--- src/rtl/alu_pkg.sv ---
// alu_pkg: ALU opcodes, sequencer state encoding and the buffered request payload.
package alu_pkg;
  localparam int ALU_REGSEL_W = 3;
  localparam logic [3:0] ALU_ADD = 4'h0, ALU_ADC = 4'h1, ALU_SUB = 4'h2, ALU_SBC = 4'h3;
  localparam logic [3:0] ALU_AND = 4'h4, ALU_OR = 4'h5, ALU_XOR = 4'h6, ALU_CMP = 4'h7;
  typedef logic [2:0] seq_state_t;
  localparam seq_state_t S_IDLE = 3'd0, S_SEL = 3'd1, S_LATCH = 3'd2, S_WRC = 3'd3;
  localparam seq_state_t S_CMTC = 3'd4, S_WRF = 3'd5, S_CMTF = 3'd6, S_DONE = 3'd7;
  typedef struct packed {
    logic [3:0]              op;
    logic [ALU_REGSEL_W-1:0] sel_a;
    logic [ALU_REGSEL_W-1:0] sel_b;
    logic [ALU_REGSEL_W-1:0] sel_c;
    logic                    setf;
  } alu_req_t;
endpackage

--- src/rtl/constants_pkg.sv ---
// constants_pkg: shared bus width and ALU bus command encoding.
package constants_pkg;
  localparam int WORDSIZE = 16;
  typedef enum logic [1:0] {COM_NOP, COM_LATCHOP, COM_WRITEC, COM_WRITEF} command_t;
endpackage

--- src/rtl/alu_req_fifo.sv ---
// alu_req_fifo: synchronous request FIFO; pointers carry one wrap bit to split full from empty.
module alu_req_fifo
  import alu_pkg::*;
#(
  parameter int DEPTH = 2
) (
  input  logic     i_Clk,
  input  logic     i_Reset_n,
  input  logic     push,
  input  logic     pop,
  input  alu_req_t wdata,
  output alu_req_t rdata,
  output logic     full,
  output logic     empty
);
  localparam int AW = $clog2(DEPTH);
  alu_req_t mem [DEPTH];
  logic [AW:0] wp, rp;
  assign empty = wp == rp;
  assign full = (wp[AW] != rp[AW]) && (wp[AW-1:0] == rp[AW-1:0]);
  assign rdata = mem[rp[AW-1:0]];
  always_ff @(posedge i_Clk or negedge i_Reset_n)
    if (!i_Reset_n) begin
      wp <= '0;
      rp <= '0;
    end else begin
      if (push) wp <= wp + 1'b1;
      if (pop) rp <= rp + 1'b1;
    end
  always_ff @(posedge i_Clk)
    if (push) mem[wp[AW-1:0]] <= wdata;
endmodule

--- src/rtl/alu_sequencer.sv ---
// alu_sequencer: issues LATCHOP/WRITEC/WRITEF bus commands for one buffered ALU instruction at a time.
module alu_sequencer
  import alu_pkg::*;
#(
  parameter int WORDSIZE = constants_pkg::WORDSIZE,
  parameter int REGSEL_W = ALU_REGSEL_W,
  parameter int Q_DEPTH  = 2
) (
  input  logic                    i_Clk,
  input  logic                    i_Reset_n,
  input  logic                    i_req_valid,
  output logic                    o_req_ready,
  input  logic [3:0]              i_req_op,
  input  logic [REGSEL_W-1:0]     i_req_sel_a,
  input  logic [REGSEL_W-1:0]     i_req_sel_b,
  input  logic [REGSEL_W-1:0]     i_req_sel_c,
  input  logic                    i_req_setf,
  output logic [REGSEL_W-1:0]     o_sel_a,
  output logic [REGSEL_W-1:0]     o_sel_b,
  output logic [REGSEL_W-1:0]     o_sel_c,
  output constants_pkg::command_t o_bus_command,
  output logic                    o_bus_valid,
  output logic [WORDSIZE-1:0]     o_bus_data,
  output logic                    o_rf_we,
  output logic                    o_done,
  output logic                    o_busy,
  output logic [15:0]             o_done_count
);
  seq_state_t state, nxt;
  alu_req_t head, cur, wreq;
  logic full, empty, push, pop;
  logic [15:0] done_cnt;
  assign push = i_req_valid && !full;
  assign pop = (state == S_IDLE || state == S_DONE) && !empty;
  assign o_req_ready = !full;
  assign o_busy = state != S_IDLE || !empty;
  assign o_done_count = done_cnt;
  assign wreq = '{op: i_req_op, sel_a: ALU_REGSEL_W'(i_req_sel_a), sel_b: ALU_REGSEL_W'(i_req_sel_b),
                  sel_c: ALU_REGSEL_W'(i_req_sel_c), setf: i_req_setf};
  alu_req_fifo #(.DEPTH(Q_DEPTH)) u_fifo (
    .i_Clk(i_Clk), .i_Reset_n(i_Reset_n), .push(push), .pop(pop),
    .wdata(wreq), .rdata(head), .full(full), .empty(empty)
  );
  always_comb begin
    nxt = S_IDLE;
    unique case (state)
      S_IDLE:  nxt = empty ? S_IDLE : S_SEL;
      S_SEL:   nxt = S_LATCH;
      S_LATCH: nxt = cur.op != ALU_CMP ? S_WRC : cur.setf ? S_WRF : S_DONE;
      S_WRC:   nxt = S_CMTC;
      S_CMTC:  nxt = cur.setf ? S_WRF : S_DONE;
      S_WRF:   nxt = S_CMTF;
      S_CMTF:  nxt = S_DONE;
      S_DONE:  nxt = empty ? S_IDLE : S_SEL;
      default: nxt = S_IDLE;
    endcase
  end
  // Outputs are registered decodes of the current state, so they trail the state by one cycle.
  always_ff @(posedge i_Clk or negedge i_Reset_n)
    if (!i_Reset_n) begin
      state         <= S_IDLE;
      cur           <= '0;
      o_bus_command <= constants_pkg::COM_NOP;
      o_bus_valid   <= 1'b0;
      o_bus_data    <= '0;
      o_rf_we       <= 1'b0;
      o_done        <= 1'b0;
      done_cnt      <= '0;
      o_sel_a       <= '0;
      o_sel_b       <= '0;
      o_sel_c       <= '0;
    end else begin
      state         <= nxt;
      if (pop) cur <= head;
      o_bus_command <= state == S_LATCH ? constants_pkg::COM_LATCHOP :
                       state == S_WRC   ? constants_pkg::COM_WRITEC  :
                       state == S_WRF   ? constants_pkg::COM_WRITEF  : constants_pkg::COM_NOP;
      o_bus_valid   <= state == S_LATCH;
      o_bus_data    <= state == S_LATCH ? WORDSIZE'(cur.op) : '0;
      o_rf_we       <= state == S_CMTC || state == S_CMTF;
      o_done        <= state == S_DONE;
      if (state == S_DONE) done_cnt <= done_cnt + 1'b1;
      o_sel_a       <= state == S_IDLE ? '0 : REGSEL_W'(cur.sel_a);
      o_sel_b       <= state == S_IDLE ? '0 : REGSEL_W'(cur.sel_b);
      o_sel_c       <= state == S_IDLE ? '0 : REGSEL_W'(cur.sel_c);
    end
endmodule

--- config.mk ---
export PLATFORM = ihp-sg13g2
export DESIGN_NAME = alu_sequencer
export DESIGN_NICKNAME = d
export VERILOG_FILES = /design/src/rtl/alu_pkg.sv /design/src/rtl/constants_pkg.sv /design/src/rtl/alu_req_fifo.sv /design/src/rtl/alu_sequencer.sv
export SDC_FILE = /design/constraint.sdc
export NUM_CORES = 1
export LEC_CHECK = 0
export BUFFER_PORTS_ARGS = -buffer_cell sg13g2_buf_2
export CORE_MARGIN = 24
export CORE_UTILIZATION = 45
export CTS_CLUSTER_DIAMETER = 80
export CTS_CLUSTER_SIZE = 4
export DETAILED_ROUTE_END_ITERATION = 16
export PLACE_DENSITY = 0.67
export SYNTH_ARGS = -nofsm -noshare
export SYNTH_HDL_FRONTEND = slang
export SYNTH_SLANG_ARGS = --single-unit
--- constraint.sdc ---
create_clock -name i_Clk -period 1.47 [get_ports i_Clk]
set_input_delay 0.294 -clock i_Clk [delete_from_list [all_inputs] [get_ports i_Clk]]
set_output_delay 0.294 -clock i_Clk [all_outputs]
set_load 0.02 [all_outputs]
# After elaboration in Yosys (flattened, before gate mapping)

Memory sizes are Yosys's and may differ from the RTL's. A register that Yosys moved wholly into a read port is not among the register bits.
Cells that the tools add are included.
W data, S select, Z words.

Eq/ne operators: 11
Reduce and logical (&&, ||, !) cells: 12
Multiplexer cells: 13
Add/subtract/negate cells: 3

Operators by type and width:

| kind                    | count |
|---|---|
| $pmux W3 S7             | 1 |
| $add A16 B1 Y16 const B | 1 |
| $eq A3 B3 Y1 const B    | 4 |
| $mux W3                 | 4 |
| $mux W2                 | 4 |
| $eq A3 B2 Y1 const B    | 2 |
| $add A2 B1 Y2 const B   | 2 |
| $mux W4                 | 1 |
| $ne A4 B3 Y1 const B    | 1 |
| $eq A3 B1 Y1 const B    | 1 |
| $logic_and A1 B1 Y1     | 3 |
| $logic_not A1 Y1        | 3 |
| $logic_not A3 Y1        | 1 |
| $logic_or A1 B1 Y1      | 3 |
| $mux W1                 | 3 |
| $reduce_bool A3 Y1      | 1 |
| $eq A2 B2 Y1            | 1 |
| $reduce_or A2 Y1        | 1 |
| $eq A1 B1 Y1            | 1 |
| $ne A1 B1 Y1            | 1 |

Input port bits: 17
RAM bits: 28
Logic and storage cells: 52
Output and inout bits: 48
Memories: 1
Register bits after elaboration: 41

Memory list:

| name       | depth | width | rd ports | clocked after memory_dff | write ports | RTL line           | source |
|---|---|---|---|---|---|---|---|
| u_fifo.mem | 2     | 14    | 1        | 1                        | 1           | alu_req_fifo.sv:17 | `alu_req_t mem [DEPTH];` |

# Logic depth before layout (Yosys ltp)

Depth in word-level cells: 6
Gate-level depth with buffers: 7
Gate-level depth less buffers: 4

# Modules after synthesis

From an unflattened synthesis, not the netlist that was laid out.

Cells, all modules: 255
Area total of the unflattened synthesis: 6268.8 µm²

Modules (own cells, without submodules):

| module        | seq. area each (µm²) | area an instance (µm²) | instances | cells each |
|---|---|---|---|---|
| alu_sequencer | 2498.4               | 3723.1                 | 1         | 165 |
| alu_req_fifo  | 1567.6               | 2545.6                 | 1         | 90 |

# Worst setup path before layout

No wires, ideal clock.

Kind: register -> register
From: register u_fifo.rp[0]
To: memory u_fifo.mem[1][10] (netlist name)
Period minus slack after synthesis: 1.204 ns
Setup slack: 0.266 ns
Required time: 1.348 ns
Setup time: 0.122 ns
Buffers on the path: 3
Cell stages (with the launch flop): 8
Data arrival time: 1.083 ns
Cells stage by stage: dfrbpq_1 -> buf_2 -> xnor2_1 -> nand2b_1 -> nand3_1 -> buf_2 -> buf_4 -> mux2_1

Longest elaborated chain between the ends: 6

Ends and longest elaborated chain:

| what                          | RTL line            | source |
|---|---|---|
| start: declaration            | alu_req_fifo.sv:18  | `logic [AW:0] wp, rp;` |
| start signal: assignment      | alu_req_fifo.sv:28  | `if (pop) rp <= rp + 1'b1;` |
| $eq A1 B1 Y1                  | alu_req_fifo.sv:20  | `assign full = (wp[AW] != rp[AW]) && (wp[AW-1:0] == rp[AW-1:0]);` |
| $logic_and A1 B1 Y1           | alu_req_fifo.sv:20  |  |
| $logic_not A1 Y1              | --                  |  |
| named net o_req_ready         | alu_sequencer.sv:12 | `output logic o_req_ready,` |
| $logic_and A1 B1 Y1           | alu_sequencer.sv:33 | `assign push = i_req_valid && !full;` |
| $mux W1                       | alu_req_fifo.sv:31  | `if (push) mem[wp[AW-1:0]] <= wdata;` |
| $mux W1 (not written as such) | alu_req_fifo.sv:31  |  |
| end: declaration              | alu_req_fifo.sv:17  |  |

The timed path passes the listed nets, and every way through them passes these cells.

# Worst setup path in the final report

From: register state[1]
To: output o_busy

Longest elaborated chain between the ends: 2

Ends and longest elaborated chain:

| what                     | RTL line            | source |
|---|---|---|
| start: declaration       | alu_sequencer.sv:29 | `seq_state_t state, nxt;` |
| start signal: assignment | alu_sequencer.sv:73 | `state <= nxt;` |
| $reduce_bool A3 Y1       | alu_sequencer.sv:36 | `assign o_busy = state != S_IDLE \|\| !empty;` |
| $logic_or A1 B1 Y1       | alu_sequencer.sv:36 |  |
| end: declaration         | alu_sequencer.sv:26 | `output logic o_busy,` |

No other way between the ends.

==> impl_metrics.yaml <==
run_status:
  outcome: "finished with violations"
  violations: "fanout limit"
die:
  row_count: 30
  initial_core_util_pct: 46.83
  ioPinCount: 65
  dieWidth_um: 165.8
  dieArea_um2: 27490
  tap-cell-count: 0
  dieHeight_um: 165.8
  design.core.area_um2: 13340
cts:
  clk_path_buf_depth: 2
  ctsRootBufferMaster: "buf_4"
  cts_sinks: 83
  clk_latency_ns: 0.33
  tritoncts: "built"
  cts_hold_buf: 0
  clkTransAtPathRegs_ns: 0.03
  cts_made_buffers: 17
  htreeDepth: 4
sta:
  worst_clock_skew_ns: 0.005073
  worstMarginPinSlew_ns: 0.2548
  fin_crit_sh_pct: 91.75
  finalCriticalPeriod_ns: 1.349
  hold_violations: 0
  setup_viol_count_final: 0
  grt_setup_unrepaired: "no"
  relSlewSlack_pct: 89.84
  setup_tns_ns: 0
  slew_viol_final: 0
  max_freq_mhz: 741.4
  drv_fanout: 1
yosys:
  synthCells: 254
  synth-seq-area-share_pct: 65.11
  ys_types: 30
  synth_warnings: 1
  synthTopCellsByCount: "dfrbpq_1 (83), mux2_1 (56), xnor2_1 (20), buf_1 (15)"
  avgSynthCellArea_um2: 24.59
  ys.flop_type: "dfrbpq_1"
  synth_area_um2: 6245
  synth_top_area_share_pct: 65.11
  synth_area_leaders: "dfrbpq_1 (65%), mux2_1 (16%), xnor2_1 (4.6%)"
  synth.most_common_cell: "dfrbpq_1"
  synth-seq-cells: 83
  synth_top_area_cell: "dfrbpq_1"
global_route:
  grt_max_degree: 17
  grt_util_all_layers_pct: 4.831
  antenna_found_initial: 0
  grt_pass1_wl_um: 14780
  grt_pass1_vias: 2203
  overflow: 0
placed_design:
  globalplace.congestion: 0.4894
  port_buffers: 52
  place_area_um2: 7002
  dp_hpwl_um: 7175
pwr:
  peakVddDrop_mv: 19.16
  leakage_uw: 0.4106
  p_per_area_nw_per_um2: 1106
setup_path:
  cp-start-kind: "register"
  arrival_ns: 1.05
  worstPathMaxFanout: 8
  r2r_start: "u_fifo.rp[1]"
  crit_path_top_delay_cell: "dfrbpq_1"
  cp_slowest_stage_delay_ns: 0.18
  critPathKind: "reg2out"
  critPathRequiredTime_ns: 1.18
  cp_common_cell: "buf_2"
  crit_path_cell_trace: "buf_2, nor3_2, buf_2, nand3_1, buf_2"
  critPathLaunch: "state[1]"
  end_kind: "primary output"
layout:
  fill_cells: 710
  final_area_um2: 7475
  seqCellArea_um2: 4066
  drive_above_1_share_pct: 20.37
  diodes: 0
  synthToLayoutAreaGrowth_pct: 19.70
  multi_input_area_um2: 1941
  nets: 384
detailed_routing:
  antenna_left: 0
  vias_per_cell: 5.151
  drt_iter0_drc: 71
  routedWlPerCell_um: 24.18
  drt_pre_antenna_iters: 4
  route.detailed.drc: 0
  wl_um: 9141
  vias: 1947
min_path:
  min_from: "i_req_sel_a[2]"
  hp-class: "in2reg"
run:
  drv_cap: 0
cells in the final DEF, fill, tap and decap left out:
master / instances
xor2_1: 3
a22oi_1: 1
dfrbpq_1: 83
nor2_2: 1
nand2_2: 1
and2_1: 4
nor4_1: 1
and4_1: 1
or2_1: 1
o21ai_1: 4
nor2b_1: 9
mux2_1: 56
nand2b_1: 3
nand2_1: 10
buf_4: 2
inv_1: 18
xnor2_1: 20
nand4_1: 2
nand3_1: 10
tiehi: 28
buf_8: 17
nor2_1: 5
buf_2: 54
buf_1: 22
nor3_2: 1
tielo: 12
and3_1: 1
a21oi_1: 2
a21o_1: 2
nor3_1: 3
nor4_2: 1
power by group:
part	switching, uW	internal (uW)	total (uW)
Sequential	319	4400	4720
Combinational	919	1200	2120
Clock	578	847	1420
Total	1820	6450	8270
logic make-up (layout without fill, tap and decap cells):
kind of cell	count (synthesis)	in the layout	share of synthesized area, %
compound gates	9	9	1.452
flops	83	83	65.11
simple gates	54	54	7.902
other cells	2	40	0.2324
xor+xnor	23	23	5.346
buf+inv	27	113	3.690
mux	56	56	16.27
routing by layer:
layer / vias to the layer above / GRT usage [%] / routed length [um]
Metal2: 816 / 11.85 / 4795
Metal4: 0 / 0 / 90
Metal5: - / 0 / 0
Metal3: 15 / 7.885 / 4255
Metal1: 1116 / - / -
layout make-up:
type / instances / area share (%)
clock buffers: 17 / 5.243
multi-input cells: 142 / 25.97
repair buffers: 78 / 9.199
clock inverters: 13 / 0.9466
flip-flops and latches: 83 / 54.39
tie cells: 40 / 3.883
inverters: 5 / 0.3641
stage by stage:
step / hold WS, ns / power, uW / std cells / util [%] / worst slack (ns)
2_1_floorplan: 0.2569 / 6346 / 292 / - / 0.2656
3_3_place_gp: 0.2683 / 6881 / 348 / 52.50 / 0.2850
3_5_place_dp: 0.2689 / 6922 / 348 / 52.50 / 0.2680
4_1_cts: 0.1367 / 8354 / 378 / 55.99 / 0.0008766
5_1_grt: 0.1194 / 8711 / 378 / 56.05 / 0.008228
6_report: 0.1541 / 8271 / 378 / 56.05 / 0.1213
critical path, delay by kind of cell, from the launching register on:
| kind | cells | cell delay [ns] |
|---|---|---|
| buffers and inverters | 3 | 0.35 |
| and+or+nand+nor | 2 | 0.20 |
| DFF | 1 | 0.18 |
sequential cells by signal (all words and copies together) (netlist names), 3 cells and up:
register / count
o_bus_data: 4
cur: 14
o_done_count: 16
o_sel_c: 3
o_sel_b: 3
state: 3
o_sel_a: 3
u_fifo.mem: 28
what timing repair did:
| action | 4_1_cts | 5_1_grt |
|---|---|---|
| setup endpoints to repair | 1 | 1 |
| setup buffers | 0 | 0 |
| gates resized for setup | 1 | 2 |
final timing paths:
path                                    endpoint  cells after the start  slack [ns]
min in group asynchronous          o_bus_data[2]                      1        0.20
worst min-delay path            u_fifo.mem[0][9]                      2        0.15
worst max-delay path                      o_busy                      5        0.12
max in group asynchronous                 cur[0]                      3        0.88
worst min register to register        o_sel_b[1]                      1        0.27
worst max register to register  u_fifo.mem[1][7]                      5        0.27
Note: power is estimated with default switching activity, not from simulation.
